`config.mk`:
```
export PLATFORM = asap7
export DESIGN_NAME = ram_access_ctrl
export DESIGN_NICKNAME = d
export VERILOG_FILES = /design/src/rtl/ram_access_ctrl.sv
export SDC_FILE = /design/constraint.sdc
export NUM_CORES = 1
export LEC_CHECK = 0
export BUFFER_PORTS_ARGS = -buffer_cell BUFx2_ASAP7_75t_R
export CORE_UTILIZATION = 50
export CORNER = BC
export DETAILED_ROUTE_END_ITERATION = 8
export HOLD_SLACK_MARGIN = 12.0
export PLACE_DENSITY = 0.85
export SYNTH_ARGS = -nofsm -noshare
export SYNTH_HDL_FRONTEND = slang
export SYNTH_SLANG_ARGS = --single-unit
export TNS_END_PERCENT = 50
```
`constraint.sdc`:
```
# times in ps, capacitances in fF
create_clock -name clk -period 250 [get_ports clk]
set_input_delay 12.5 -clock clk [delete_from_list [all_inputs] [get_ports clk]]
set_output_delay 12.5 -clock clk [all_outputs]
set_load 1 [all_outputs]
```
`src/rtl/ram_access_ctrl.sv`:
```
// ram_access_ctrl: connects CPU loads and stores (byte, halfword or word) to a
// word-organised RAM. The RAM has one whole-word write enable and a
// combinational read port.
//   Sub-word stores are done as read-modify-write. Loads extract the addressed
//   lane and sign- or zero-extend it.
//
// Ports:
//   clk, rst            clock, synchronous active-high reset
//   req                 access request, sampled only in IDLE
//   is_store            1 = store, 0 = load
//   size                00 byte, 01 halfword, 10 word, 11 invalid
//   unsigned_ld         1 = zero-extend sub-word loads
//   byte_addr           CPU byte address (ADDR_W+2 bits)
//   wdata               store data (low byte or halfword for sub-word stores)
//   rdata               registered load result
//   done                one-cycle completion pulse
//   err                 misaligned or invalid-size access, valid with done
//   busy                high while not IDLE
//   ram_addr/ram_din    RAM word address and write data
//   ram_we              RAM write enable
//   ram_dout            RAM combinational read data
module ram_access_ctrl #(
  parameter int ADDR_W = 14
) (
  input  logic              clk,
  input  logic              rst,
  input  logic              req,
  input  logic              is_store,
  input  logic [1:0]        size,
  input  logic              unsigned_ld,
  input  logic [ADDR_W+1:0] byte_addr,
  input  logic [31:0]       wdata,
  output logic [31:0]       rdata,
  output logic              done,
  output logic              err,
  output logic              busy,
  output logic [ADDR_W-1:0] ram_addr,
  output logic [31:0]       ram_din,
  output logic              ram_we,
  input  logic [31:0]       ram_dout
);

  typedef enum logic [1:0] {S_IDLE, S_RD, S_WR, S_DONE} state_t;

  state_t            state_q, state_d;
  logic [ADDR_W+1:0] addr_q;
  logic [1:0]        size_q;
  logic              store_q;
  logic              uns_q;
  logic [15:0]       wdata_q;   // only the low half is needed after IDLE
  logic [31:0]       merge_q;
  logic [31:0]       rdata_q;
  logic              done_q;
  logic              err_q;

  // Request decode. It is only meaningful in IDLE.
  logic accept, misalign, invalid, bad;

  always_comb begin
    accept   = (state_q == S_IDLE) && req;
    invalid  = (size == 2'b11);
    misalign = ((size == 2'b01) && byte_addr[0]) ||
               ((size == 2'b10) && (byte_addr[1:0] != 2'b00));
    bad      = invalid || misalign;
  end

  // State register
  always_ff @(posedge clk) begin
    if (rst) state_q <= S_IDLE;
    else     state_q <= state_d;
  end

  // Next-state logic
  always_comb begin
    state_d = state_q;
    case (state_q)
      S_IDLE: begin
        if (req) begin
          if (bad)                           state_d = S_DONE;
          else if (is_store && size == 2'b10) state_d = S_WR;
          else                               state_d = S_RD;
        end
      end
      S_RD:    state_d = store_q ? S_WR : S_DONE;
      S_WR:    state_d = S_DONE;
      S_DONE:  state_d = S_IDLE;
      default: state_d = S_IDLE;
    endcase
  end

  // FSM outputs. Gating the write enable with rst makes a reset that
  // coincides with the WR cycle drop the write.
  always_comb begin
    busy   = (state_q != S_IDLE);
    ram_we = (state_q == S_WR) && !rst;
  end

  // Lane extraction for loads. This is the value captured at the end of RD.
  logic [7:0]  ld_byte;
  logic [15:0] ld_half;
  logic [31:0] ld_ext;

  always_comb begin
    ld_byte = 8'h00;
    case (addr_q[1:0])
      2'd0: ld_byte = ram_dout[7:0];
      2'd1: ld_byte = ram_dout[15:8];
      2'd2: ld_byte = ram_dout[23:16];
      2'd3: ld_byte = ram_dout[31:24];
      default: ld_byte = 8'h00;
    endcase
    ld_half = addr_q[1] ? ram_dout[31:16] : ram_dout[15:0];
    case (size_q)
      2'b00:   ld_ext = uns_q ? {24'h0, ld_byte} : {{24{ld_byte[7]}}, ld_byte};
      2'b01:   ld_ext = uns_q ? {16'h0, ld_half} : {{16{ld_half[15]}}, ld_half};
      default: ld_ext = ram_dout;
    endcase
  end

  // Read-modify-write merge for sub-word stores.
  logic [31:0] st_merge;

  always_comb begin
    st_merge = ram_dout;
    if (size_q == 2'b00) begin
      case (addr_q[1:0])
        2'd0: st_merge[7:0]   = wdata_q[7:0];
        2'd1: st_merge[15:8]  = wdata_q[7:0];
        2'd2: st_merge[23:16] = wdata_q[7:0];
        2'd3: st_merge[31:24] = wdata_q[7:0];
        default: st_merge = ram_dout;
      endcase
    end else if (addr_q[1]) begin
      st_merge[31:16] = wdata_q;
    end else begin
      st_merge[15:0]  = wdata_q;
    end
  end

  // Datapath registers
  always_ff @(posedge clk) begin
    if (rst) begin
      addr_q  <= '0;
      size_q  <= 2'b00;
      store_q <= 1'b0;
      uns_q   <= 1'b0;
      wdata_q <= 16'h0;
      merge_q <= 32'h0;
      rdata_q <= 32'h0;
      done_q  <= 1'b0;
      err_q   <= 1'b0;
    end else begin
      // done/err are high exactly while the FSM sits in DONE.
      done_q <= (state_d == S_DONE);
      err_q  <= accept && bad;
      if (accept) begin
        addr_q  <= byte_addr;
        size_q  <= size;
        store_q <= is_store;
        uns_q   <= unsigned_ld;
        wdata_q <= wdata[15:0];
        if (bad) rdata_q <= 32'h0;
        else if (is_store && size == 2'b10) merge_q <= wdata;
      end
      if (state_q == S_RD) begin
        if (store_q) merge_q <= st_merge;
        else         rdata_q <= ld_ext;
      end
    end
  end

  assign rdata    = rdata_q;
  assign done     = done_q;
  assign err      = err_q;
  assign ram_addr = addr_q[ADDR_W+1:2];
  assign ram_din  = merge_q;

endmodule

```
`asap7_excerpts/config.mk`:
```
# Some lines of asap7/config.mk
# The design's config.mk overrides what is set with ?=.
export DONT_USE_CELLS          = *x1p*_ASAP7* *xp*_ASAP7*
export DONT_USE_CELLS          += SDF* ICG*
export PLACE_DENSITY ?= 0.60
export MIN_ROUTING_LAYER       ?= M2
export MIN_CLK_ROUTING_LAYER   ?= M4
export MAX_ROUTING_LAYER       ?= M7
```
`asap7_excerpts/tech.lef`:
```
# Some lines of asap7/lef/asap7_tech_1x_201209.lef
LAYER M1
  TYPE ROUTING ;
  DIRECTION VERTICAL ;
  PITCH 0.036 ;
  WIDTH 0.018 ;
END M1
LAYER M2
  TYPE ROUTING ;
  DIRECTION HORIZONTAL ;
  WIDTH 0.018 ;
  PITCH 0.045 0.036 ;
END M2
LAYER M3
  TYPE ROUTING ;
  DIRECTION VERTICAL ;
  PITCH 0.036 ;
  WIDTH 0.018 ;
END M3
LAYER M4
  TYPE ROUTING ;
  DIRECTION HORIZONTAL ;
  PITCH 0.048 ;
  WIDTH 0.024 ;
END M4
LAYER M5
  TYPE ROUTING ;
  DIRECTION VERTICAL ;
  PITCH 0.048 ;
  WIDTH 0.024 ;
END M5
LAYER M6
  TYPE ROUTING ;
  DIRECTION HORIZONTAL ;
  PITCH 0.064 ;
  WIDTH 0.032 ;
END M6
LAYER M7
  TYPE ROUTING ;
  DIRECTION VERTICAL ;
  PITCH 0.064 ;
  WIDTH 0.032 ;
  TYPE ROUTING ;
  DIRECTION VERTICAL ;
END M7
# Some lines of asap7/lef/asap7sc7p5t_28_R_1x_220121a.lef
SITE asap7sc7p5t
  CLASS CORE ;
  SIZE 0.054 BY 0.270 ;
END asap7sc7p5t
```
`asap7_excerpts/setRC.tcl`:
```
# Some lines of asap7/setRC.tcl
# kohm/um and fF/um, for estimates until the routed wires are extracted.
set_layer_rc -layer M2 -resistance 4.62311E-02 -capacitance 1.84542E-01
set_layer_rc -layer M3 -resistance 3.63251E-02 -capacitance 1.53955E-01
set_layer_rc -layer M4 -resistance 2.03083E-02 -capacitance 1.89434E-01
set_layer_rc -layer M5 -resistance 1.93005E-02 -capacitance 1.71593E-01
set_layer_rc -layer M6 -resistance 1.18619E-02 -capacitance 1.76146E-01
set_layer_rc -layer M7 -resistance 1.25311E-02 -capacitance 1.47030E-01
set_wire_rc -signal -resistance 3.23151E-02 -capacitance 1.73323E-01
set_wire_rc -clock -resistance 5.13971E-02 -capacitance 1.44549E-01
```
`asap7_excerpts/cells.lib`:
```
/* An excerpt, not the whole library; the values are those that the flow read. Cells: for some kinds
   of gate, the type with the most total area after synthesis. It also covers part of the worst
   setup path after synthesis. Delay tables are given for some arcs of that path, cut to the rows
   and columns near its slews and loads. Where several tables fit an arc's edges, the slowest sets
   its delay; tables that set no delay on this path are left out. Units and nominal conditions, the
   same in each file, are given once. Everything else is left out. */
/* asap7/lib/NLDM/asap7sc7p5t_AO_RVT_FF_nldm_211120.lib.gz */
library (asap7sc7p5t_AO_RVT_FF_nldm_211120) {
  delay_model : table_lookup;
  capacitive_load_unit (1,ff);
  leakage_power_unit : "1pW";
  time_unit : "1ps";
  voltage_unit : "1V";
  input_threshold_pct_fall : 50;
  input_threshold_pct_rise : 50;
  nom_temperature : 0;
  nom_voltage : 0.77;
  output_threshold_pct_fall : 50;
  output_threshold_pct_rise : 50;
  slew_lower_threshold_pct_fall : 10;
  slew_lower_threshold_pct_rise : 10;
  slew_upper_threshold_pct_fall : 90;
  slew_upper_threshold_pct_rise : 90;
  operating_conditions (PVT_0P77V_0C) {
    process : 1;
    temperature : 0;
    voltage : 0.77;
  }
  lu_table_template (delay_template_7x7_x1) {
    variable_1 : input_net_transition;
    variable_2 : total_output_net_capacitance;
  }
  cell (AO21x1_ASAP7_75t_R) {
    area : 0.08748;
    leakage_power () {
      value : 82.0151;
    }
    pin (Y) {
      direction : output;
      function : "(A1 * A2) + (B)";
      max_capacitance : 46.08;
    }
    pin (A1) {
      direction : input;
      capacitance : 0.620008;
      rise_capacitance : 0.620008;
      fall_capacitance : 0.611597;
    }
    pin (A2) {
      direction : input;
      capacitance : 0.634173;
      rise_capacitance : 0.634173;
      fall_capacitance : 0.634001;
    }
    pin (B) {
      direction : input;
      capacitance : 0.634463;
      rise_capacitance : 0.626818;
      fall_capacitance : 0.634463;
    }
  }
  cell (AO32x1_ASAP7_75t_R) {
    area : 0.11664;
    pin (Y) {
      direction : output;
      function : "(A1 * A2 * A3) + (B1 * B2)";
      max_capacitance : 46.08;
      timing () {
        related_pin : "A2";
        timing_sense : positive_unate;
        timing_type : combinational;
        when : "(A1 * A3 * B1 * !B2)";
        cell_rise (delay_template_7x7_x1) {
          index_1 ("5, 10");
          index_2 ("0.72, 1.44, 2.88, 5.76");
          values ( \
            "16.745, 19.3636, 23.8437, 31.8623", \
            "17.7697, 20.3911, 24.871, 32.8911" \
          );
        }
      }
    }
    pin (A1) {
      direction : input;
      capacitance : 0.555933;
      rise_capacitance : 0.551033;
      fall_capacitance : 0.555933;
    }
    pin (A2) {
      direction : input;
      capacitance : 0.469737;
      rise_capacitance : 0.469737;
      fall_capacitance : 0.466388;
    }
    pin (A3) {
      direction : input;
      capacitance : 0.517448;
      rise_capacitance : 0.517448;
      fall_capacitance : 0.513832;
    }
    pin (B1) {
      direction : input;
      capacitance : 0.485909;
      rise_capacitance : 0.485159;
      fall_capacitance : 0.485909;
    }
    pin (B2) {
      direction : input;
      capacitance : 0.443089;
      rise_capacitance : 0.443089;
      fall_capacitance : 0.437955;
    }
  }
}
/* asap7/lib/NLDM/asap7sc7p5t_INVBUF_RVT_FF_nldm_220122.lib.gz */
library (asap7sc7p5t_INVBUF_RVT_FF_nldm_211120) {
  lu_table_template (delay_template_7x7_x1) {
    variable_1 : input_net_transition;
    variable_2 : total_output_net_capacitance;
  }
  cell (BUFx12f_ASAP7_75t_R) {
    area : 0.26244;
    pin (Y) {
      direction : output;
      function : "A";
      max_capacitance : 368.64;
      timing () {
        related_pin : "A";
        timing_sense : positive_unate;
        timing_type : combinational;
        cell_rise (delay_template_7x7_x1) {
          index_1 ("5, 10, 20");
          index_2 ("5.76, 11.52");
          values ( \
            "11.7695, 13.6289", \
            "13.2901, 15.1454", \
            "15.7783, 17.655" \
          );
        }
      }
    }
    pin (A) {
      direction : input;
      capacitance : 2.60175;
      rise_capacitance : 2.60175;
      fall_capacitance : 2.59691;
    }
  }
  cell (INVx1_ASAP7_75t_R) {
    area : 0.04374;
    leakage_power () {
      value : 32.6162;
    }
    pin (Y) {
      direction : output;
      function : "!A";
      max_capacitance : 46.08;
    }
    pin (A) {
      direction : input;
      capacitance : 0.683716;
      rise_capacitance : 0.683678;
      fall_capacitance : 0.683716;
    }
  }
  cell (INVx8_ASAP7_75t_R) {
    area : 0.1458;
    pin (Y) {
      direction : output;
      function : "!A";
      max_capacitance : 368.64;
      timing () {
        related_pin : "A";
        timing_sense : negative_unate;
        timing_type : combinational;
        cell_rise (delay_template_7x7_x1) {
          index_1 ("5, 10, 20, 40");
          index_2 ("5.76, 11.52");
          values ( \
            "5.28048, 7.30787", \
            "6.68606, 8.97572", \
            "8.6711, 11.6708", \
            "11.428, 15.3896" \
          );
        }
      }
    }
    pin (A) {
      direction : input;
      capacitance : 5.12139;
      rise_capacitance : 5.12139;
      fall_capacitance : 5.11801;
    }
  }
}
/* asap7/lib/NLDM/asap7sc7p5t_OA_RVT_FF_nldm_211120.lib.gz */
library (asap7sc7p5t_OA_RVT_FF_nldm_211120) {
  cell (OA211x2_ASAP7_75t_R) {
    area : 0.11664;
    leakage_power () {
      value : 109.87;
    }
    pin (Y) {
      direction : output;
      function : "(A1 * B * C) + (A2 * B * C)";
      max_capacitance : 92.16;
    }
    pin (A1) {
      direction : input;
      capacitance : 0.541166;
      rise_capacitance : 0.536639;
      fall_capacitance : 0.541166;
    }
    pin (A2) {
      direction : input;
      capacitance : 0.570419;
      rise_capacitance : 0.570067;
      fall_capacitance : 0.570419;
    }
    pin (B) {
      direction : input;
      capacitance : 0.437017;
      rise_capacitance : 0.437017;
      fall_capacitance : 0.430291;
    }
    pin (C) {
      direction : input;
      capacitance : 0.447261;
      rise_capacitance : 0.447261;
      fall_capacitance : 0.439142;
    }
  }
}
/* asap7/lib/NLDM/asap7sc7p5t_SIMPLE_RVT_FF_nldm_211120.lib.gz */
library (asap7sc7p5t_SIMPLE_RVT_FF_nldm_250407) {
  cell (NAND2x1_ASAP7_75t_R) {
    area : 0.08748;
    cell_leakage_power : 73.0228;
    leakage_power () {
      value : 73.0228;
    }
    pin (Y) {
      direction : output;
      function : "(!A) + (!B)";
      max_capacitance : 46.08;
    }
    pin (A) {
      direction : input;
      capacitance : 1.07898;
      rise_capacitance : 1.07898;
      fall_capacitance : 1.04531;
    }
    pin (B) {
      direction : input;
      capacitance : 1.08055;
      rise_capacitance : 1.07894;
      fall_capacitance : 1.08055;
    }
  }
}
/* asap7/lib/NLDM/asap7sc7p5t_SEQ_RVT_FF_nldm_220123.lib */
library (asap7sc7p5t_SEQ_RVT_FF_nldm_220123) {
  lu_table_template (delay_template_7x7) {
    variable_1 : input_net_transition;
    variable_2 : total_output_net_capacitance;
  }
  cell (DFFHQNx1_ASAP7_75t_R) {
    area : 0.2916;
    leakage_power () {
      value : 150.698;
    }
    pin (QN) {
      direction : output;
      function : "IQN";
      max_capacitance : 46.08;
      timing () {
        related_pin : "CLK";
        timing_sense : non_unate;
        timing_type : rising_edge;
        cell_fall (delay_template_7x7) {
          index_1 ("5, 10");
          index_2 ("0.72, 1.44");
          values ( \
            "32.221, 35.789", \
            "33.746, 37.3171" \
          );
        }
      }
    }
    pin (CLK) {
      direction : input;
      capacitance : 0.52201;
      rise_capacitance : 0.517449;
      fall_capacitance : 0.52201;
    }
    pin (D) {
      direction : input;
      capacitance : 0.62135;
      rise_capacitance : 0.62135;
      fall_capacitance : 0.619256;
    }
    ff (IQN,IQNN) {
      clocked_on : "CLK";
      next_state : "!D";
    }
  }
}
```
; ---- Word-level counts from Yosys, hierarchy flattened
; Index checks and enable logic that the tools add are counted.
[totals]
reg_bits = 104
in_bits = 87
out_inout_bits = 82
[classes]
n_eq_ne = 11
n_mux = 26
reduce_logical = 14
[ops]
columns = cell, count
row1 = 32-bit 2-to-1 mux, 12
row2 = 32-bit case mux with 2 select lines, 1
row3 = 16-bit 2-to-1 mux, 3
row4 = 8-bit 2-to-1 mux, 4
row5 = 8-bit case mux with 4 select lines, 1
row6 = 2-bit == test (second input constant), 7
row7 = 2-bit by 1-bit == test with 1-bit output (second input constant), 4
row8 = 2-bit case mux with 4 select lines, 1
row9 = 1-bit logical AND, 6
row10 = 2-bit logical NOT, 3
row11 = 2-bit 2-to-1 mux, 3
row12 = 2-bit nonzero test, 2
row13 = 1-bit logical OR, 2
row14 = 1-bit logical NOT, 1
row15 = 1-bit 2-to-1 mux, 1

; ---- Longest topological paths before layout
[depth]
depth_word = 8
mapped_depth = 8
mapped_depth_nobuf = 5

; ---- Worst setup path after synthesis
; OpenSTA, ideal clock, no wires.
[synth_timing]
kind = flip-flop to flip-flop
from = register addr_q[0]
to = register rdata_q[20], in the netlist rdata[20]
setup_time_ps = 15.0
arrival_ps = 168.7
required_ps = 235.0
path_slack_ps = 66.3
stages_incl_launch_ff = 9
path_buffers = 3
path_cell_list = DFFHQNx1 > BUFx6f > INVx8 > AND2x4 > BUFx12f > AO32x1 > OA21x2 > BUFx6f > OA21x2
[synth_between]
elab_chain_cells = 6
word_cells_on_any_way = 9
classes_between = eq/ne: 3 / mux: 5 / reduce/logical: 1
[synth_lines]
columns = item, line
row1 = "start, declared", 46  ; logic [ADDR_W+1:0] addr_q;
row2 = "start signal, assigned", 157  ; addr_q <= byte_addr;
row3 = 2-bit == test (tied with other cells), 105  ; case (addr_q[1:0])
row4 = 8-bit case mux with 4 select lines (*), 105
row5 = 32-bit 2-to-1 mux (*), 114  ; 2'b00: ld_ext = uns_q ? {24'h0, ld_byte} : {{24{ld_byte[7]}}, ld_byte};
row6 = 32-bit case mux with 2 select lines (*), 113  ; case (size_q)
row7 = 32-bit 2-to-1 mux (*), 166  ; if (store_q) merge_q <= st_merge;
row8 = 32-bit 2-to-1 mux (*), 165  ; if (state_q == S_RD) begin
row9 = "end signal, assigned", 167  ; else rdata_q <= ld_ext;
row10 = "end, declared", 52  ; logic [31:0] rdata_q;
; Every way passes the cells marked *; elsewhere a longest branch is shown, timed or not.
; A chain may end at the register's enable or synchronous reset.

; ---- Final worst setup path
[layout_timing]
from = register state_q[1]
to = register rdata_q[0], in the netlist rdata[0]
[layout_between]
elab_chain_cells = 5
word_cells_on_any_way = 6
classes_between = eq/ne: 1 / mux: 3 / reduce/logical: 2
[layout_lines]
columns = item, line
row1 = "start, declared", 45  ; state_t state_q, state_d;
row2 = "start signal, assigned", 70  ; else state_q <= state_d;
row3 = 2-bit logical NOT, 60  ; accept = (state_q == S_IDLE) && req;
row4 = 1-bit logical AND, 60
row5 = 32-bit 2-to-1 mux, 156  ; if (accept) begin
row6 = 32-bit 2-to-1 mux, 166
row7 = 32-bit 2-to-1 mux (*), 165
; Marked as above.

; ---- Cells and area after synthesis, for the excerpt's cell types
[synth_cell_usage]
columns = cell, count, area_um2
row1 = DFFHQNx1, 104, 30.326
row2 = OA211x2, 82, 9.564
row3 = NAND2x1, 89, 7.786
row4 = AO21x1, 63, 5.511
row5 = INVx1, 90, 3.937
row6 = AO32x1, 16, 1.866
row7 = BUFx12f, 1, 0.262
row8 = INVx8, 1, 0.146
row9 = types not in the excerpt (27), 278, 28.183
row10 = total, 724, 87.582

; ---- Cell delays on the worst setup path before layout
; OpenSTA, ideal clock, no wires.
[synth_path_start]
kind = flip-flop to flip-flop
launch_clk_at_ps = 0.0
[synth_arcs]
columns = cell, arc, edges, input_slew_ps, output_load_fF, cell_delay_ps
row1 = DFFHQNx1, CLK to QN, rise to fall, 0.0, 1.33, 33.7
row2 = BUFx6f, A to Y, fall to fall, 16.7, 10.36, 19.2
row3 = INVx8, A to Y, fall to rise, 12.4, 6.22, 7.4
row4 = AND2x4, B to Y, rise to rise, 8.6, 2.60, 14.9
row5 = BUFx12f, A to Y, rise to rise, 8.2, 10.18, 14.2
row6 = AO32x1, A2 to Y, rise to rise, 9.6, 1.90, 21.7
row7 = OA21x2, A1 to Y, rise to rise, 16.6, 5.03, 24.9
row8 = BUFx6f, A to Y, rise to rise, 19.2, 6.10, 17.0
row9 = OA21x2, A1 to Y, rise to rise, 9.8, 0.62, 15.7
[synth_path_end]
arrival_ps = 168.7
required_ps = 235.0
path_slack_ps = 66.3

==> results_dict.tcl <==
set metrics [dict create \
    status "finished clean" \
    dp_hpwl_mm 1.63 \
    path_class "reg2reg" \
    cts_buffers 9 \
    cts_buffer_depth 2 \
    grt_pass1_wl_mm 3.62 \
    core_um2 171 \
    first_pass_iters 4 \
    cts.clk_slew.worst_paths_ps 24 \
    io_pins 169 \
    fillCellCount 858 \
    io_buffers 168 \
    required_ps 293 \
    overflow 0 \
    viasPerCell 6.94 \
    cts_setup_buffers 0 \
    final_common_cell "BUFx2" \
    synth_top_flop_cell "DFFHQNx1" \
    syn_area_per_cell_um2 0.121 \
    multi_input_area_um2 46.5 \
    grt_max_degree 47 \
    cp.buffers_inverters 1 \
    finalMaxSlewViolations 0 \
    cp-end-kind "flop" \
    die_x_um 15.2 \
    yosysSeqAreaShare_pct 34.6 \
    grt_use_total_pct 12.3 \
    hold_viol 0 \
    ir_worst_vdd_v 0.00648 \
    fin_skew_ps 3.30 \
    rr_startpoint "state_q[1]" \
    nNetsFinal 1154 \
    setup-violations-final 0 \
    die_area_um2 232 \
    final_area_um2 116 \
    leakagePower_nw 74.1 \
    cts_tree "done" \
    drive_gt1_share_pct 55.3 \
    critical_path.startpoint "state_q[1]" \
    cp.arrival_ps 260 \
    min-delay-start "wdata[7]" \
    fmax_mhz 4600 \
    syn_inst 724 \
    synth_nets 811 \
    rsz0062_at_grt "false" \
    ys_seq_elements 104 \
    placed_cell_area_um2 98.1 \
    h-tree-depth 3 \
    seqCellArea_um2 30.3 \
    drc 0 \
    cts_sinks 104 \
    path_delay_family "simple AND/OR/NAND/NOR gates" \
    avgRoutedWirePerCell_um 2.04 \
    first_global_vias 7444 \
    vias 8108 \
    crit_chain "NAND3x2 > BUFx6f > OR2x2 > AND3x1 > AO32x1" \
    cts.root.buffer_cell "BUFx4" \
    final_cell_mix "387 x BUFx2, 104 x DFFHQNx1, 90 x INVx1" \
    rows 48 \
    synthToLayoutAreaGrowth_pct 32.6 \
    drt_iter0_markers 244 \
    fp.dieH_um 15.2 \
    hold_class "in2reg" \
    synth_cell_type_count 35 \
    start_util_pct 51.3 \
    yosys_warnings 1 \
    globalplace.congestion 0.607 \
    power_density_nw_per_um2 17800 \
    worstMarginPinSlew_ps 78.2 \
    clock_latency_ps 50 \
    drt_wl_total_mm 2.38 \
    fin_tns_setup_ps 0 \
    critical_path.slowest_cell "DFFHQNx1" \
    synth_area_um2 87.6 \
    antenna_cells 0 \
    cap_violations 0 \
    ant_nets 0 \
    cp_max_fo 46 \
    startpoint_type "flop" \
    period_needed_ps 217 \
    finalCritPeriodShare_pct 87.0 \
    slowest_delay_ps 67 \
    async_flop_share_pct 0 \
    slew_headroom_pct 75.6 \
]
area by class of cell:
type	count	share of cell area (%)
Multi-Input combinational cell	452	40.0
Sequential cell	104	26.1
Timing Repair Buffer	408	26.1
Clock buffer	11	1.09
Clock inverter	5	0.678
Tap cell	96	2.41
Inverter	92	3.56
cell families (layout without fill, tap and decap cells):
logic type / after synthesis / after routing / synth area share, %
AOI/OAI and AO/OA: 275 / 275 / 34.6
and+or+nand+nor: 176 / 176 / 18.1
buffers and inverters: 168 / 516 / 12.4
DFF: 104 / 104 / 34.6
xor gates and xnor gates: 1 / 1 / 0.183
power by group:
part | internal (mW) | switching (mW) | leakage, nW | total [mW]
registers | 0.766 | 0.0863 | 16.9 | 0.852
clock network | 0.143 | 0.240 | 1.47 | 0.383
logic | 0.436 | 0.392 | 55.7 | 0.828
cells in the mapped netlist, types with 12 or more instances:
library cell / n / share of area, %
AND2x2: 24 / 2.4
AND3x1: 14 / 1.4
AO21x1: 63 / 6.3
AO32x1: 16 / 2.1
BUFx2: 51 / 4.2
BUFx3: 12 / 1.2
DFFHQNx1: 104 / 35
INVx1: 90 / 4.5
NAND2x1: 89 / 8.9
OA211x2: 82 / 11
OA21x2: 33 / 3.8
OAI21x1: 54 / 7.2
OR2x2: 18 / 1.8
metal layers:
| metal | wire [µm] | track usage, % |
|---|---|---|
| M3 | 1170 | 25.0 |
| M6 | 0 | 0 |
| M7 | 0 | 0 |
| M2 | 792 | 26.7 |
| M5 | 122 | 4.70 |
| M4 | 294 | 3.50 |
sequential cells by signal, summed over array words and instances, names as in the netlist:
| signal | count |
|---|---|
| done | 1 |
| state_q | 2 |
| ram_din | 32 |
| err | 1 |
| uns_q | 1 |
| size_q | 2 |
| rdata | 32 |
| wdata_q | 16 |
| store_q | 1 |
| addr_q | 16 |
worst min-delay path, delay by kind of cell:
kind / cells / cell delay (ps)
AOI/OAI and AO/OA: 1 / 18
and+or+nand+nor: 1 / 13
buffers and inverters: 3 / 36
worst paths after layout:
| check | end | slack, ps | depth (start not counted) |
|---|---|---|---|
| max | rdata[0] | 33 | 5 |
| min | ram_din[7] | 14 | 5 |
| max reg2reg | rdata[0] | 33 | 5 |
| min reg2reg | rdata[3] | 46 | 2 |
through the flow:
stage	power [mW]	hold WS (ps)	util, %	worst slack, ps	std cells
3_5_place_dp	1.59	34.3	57.5	34.1	933
3_3_place_gp	1.59	34.8	57.5	37.0	933
5_1_grt	2.12	11.7	68.0	25.0	1168
2_1_floorplan	1.47	23.6	-	66.3	724
4_1_cts	2.04	-7.62	66.8	33.8	1140
6_report	2.06	14.3	68.0	32.6	1168
timing repair:
item,in CTS,in global routing
hold buffers,191,28
gates resized for setup,0,0
hold endpoints to repair,104,17
Power figures use the tool's default switching activity.
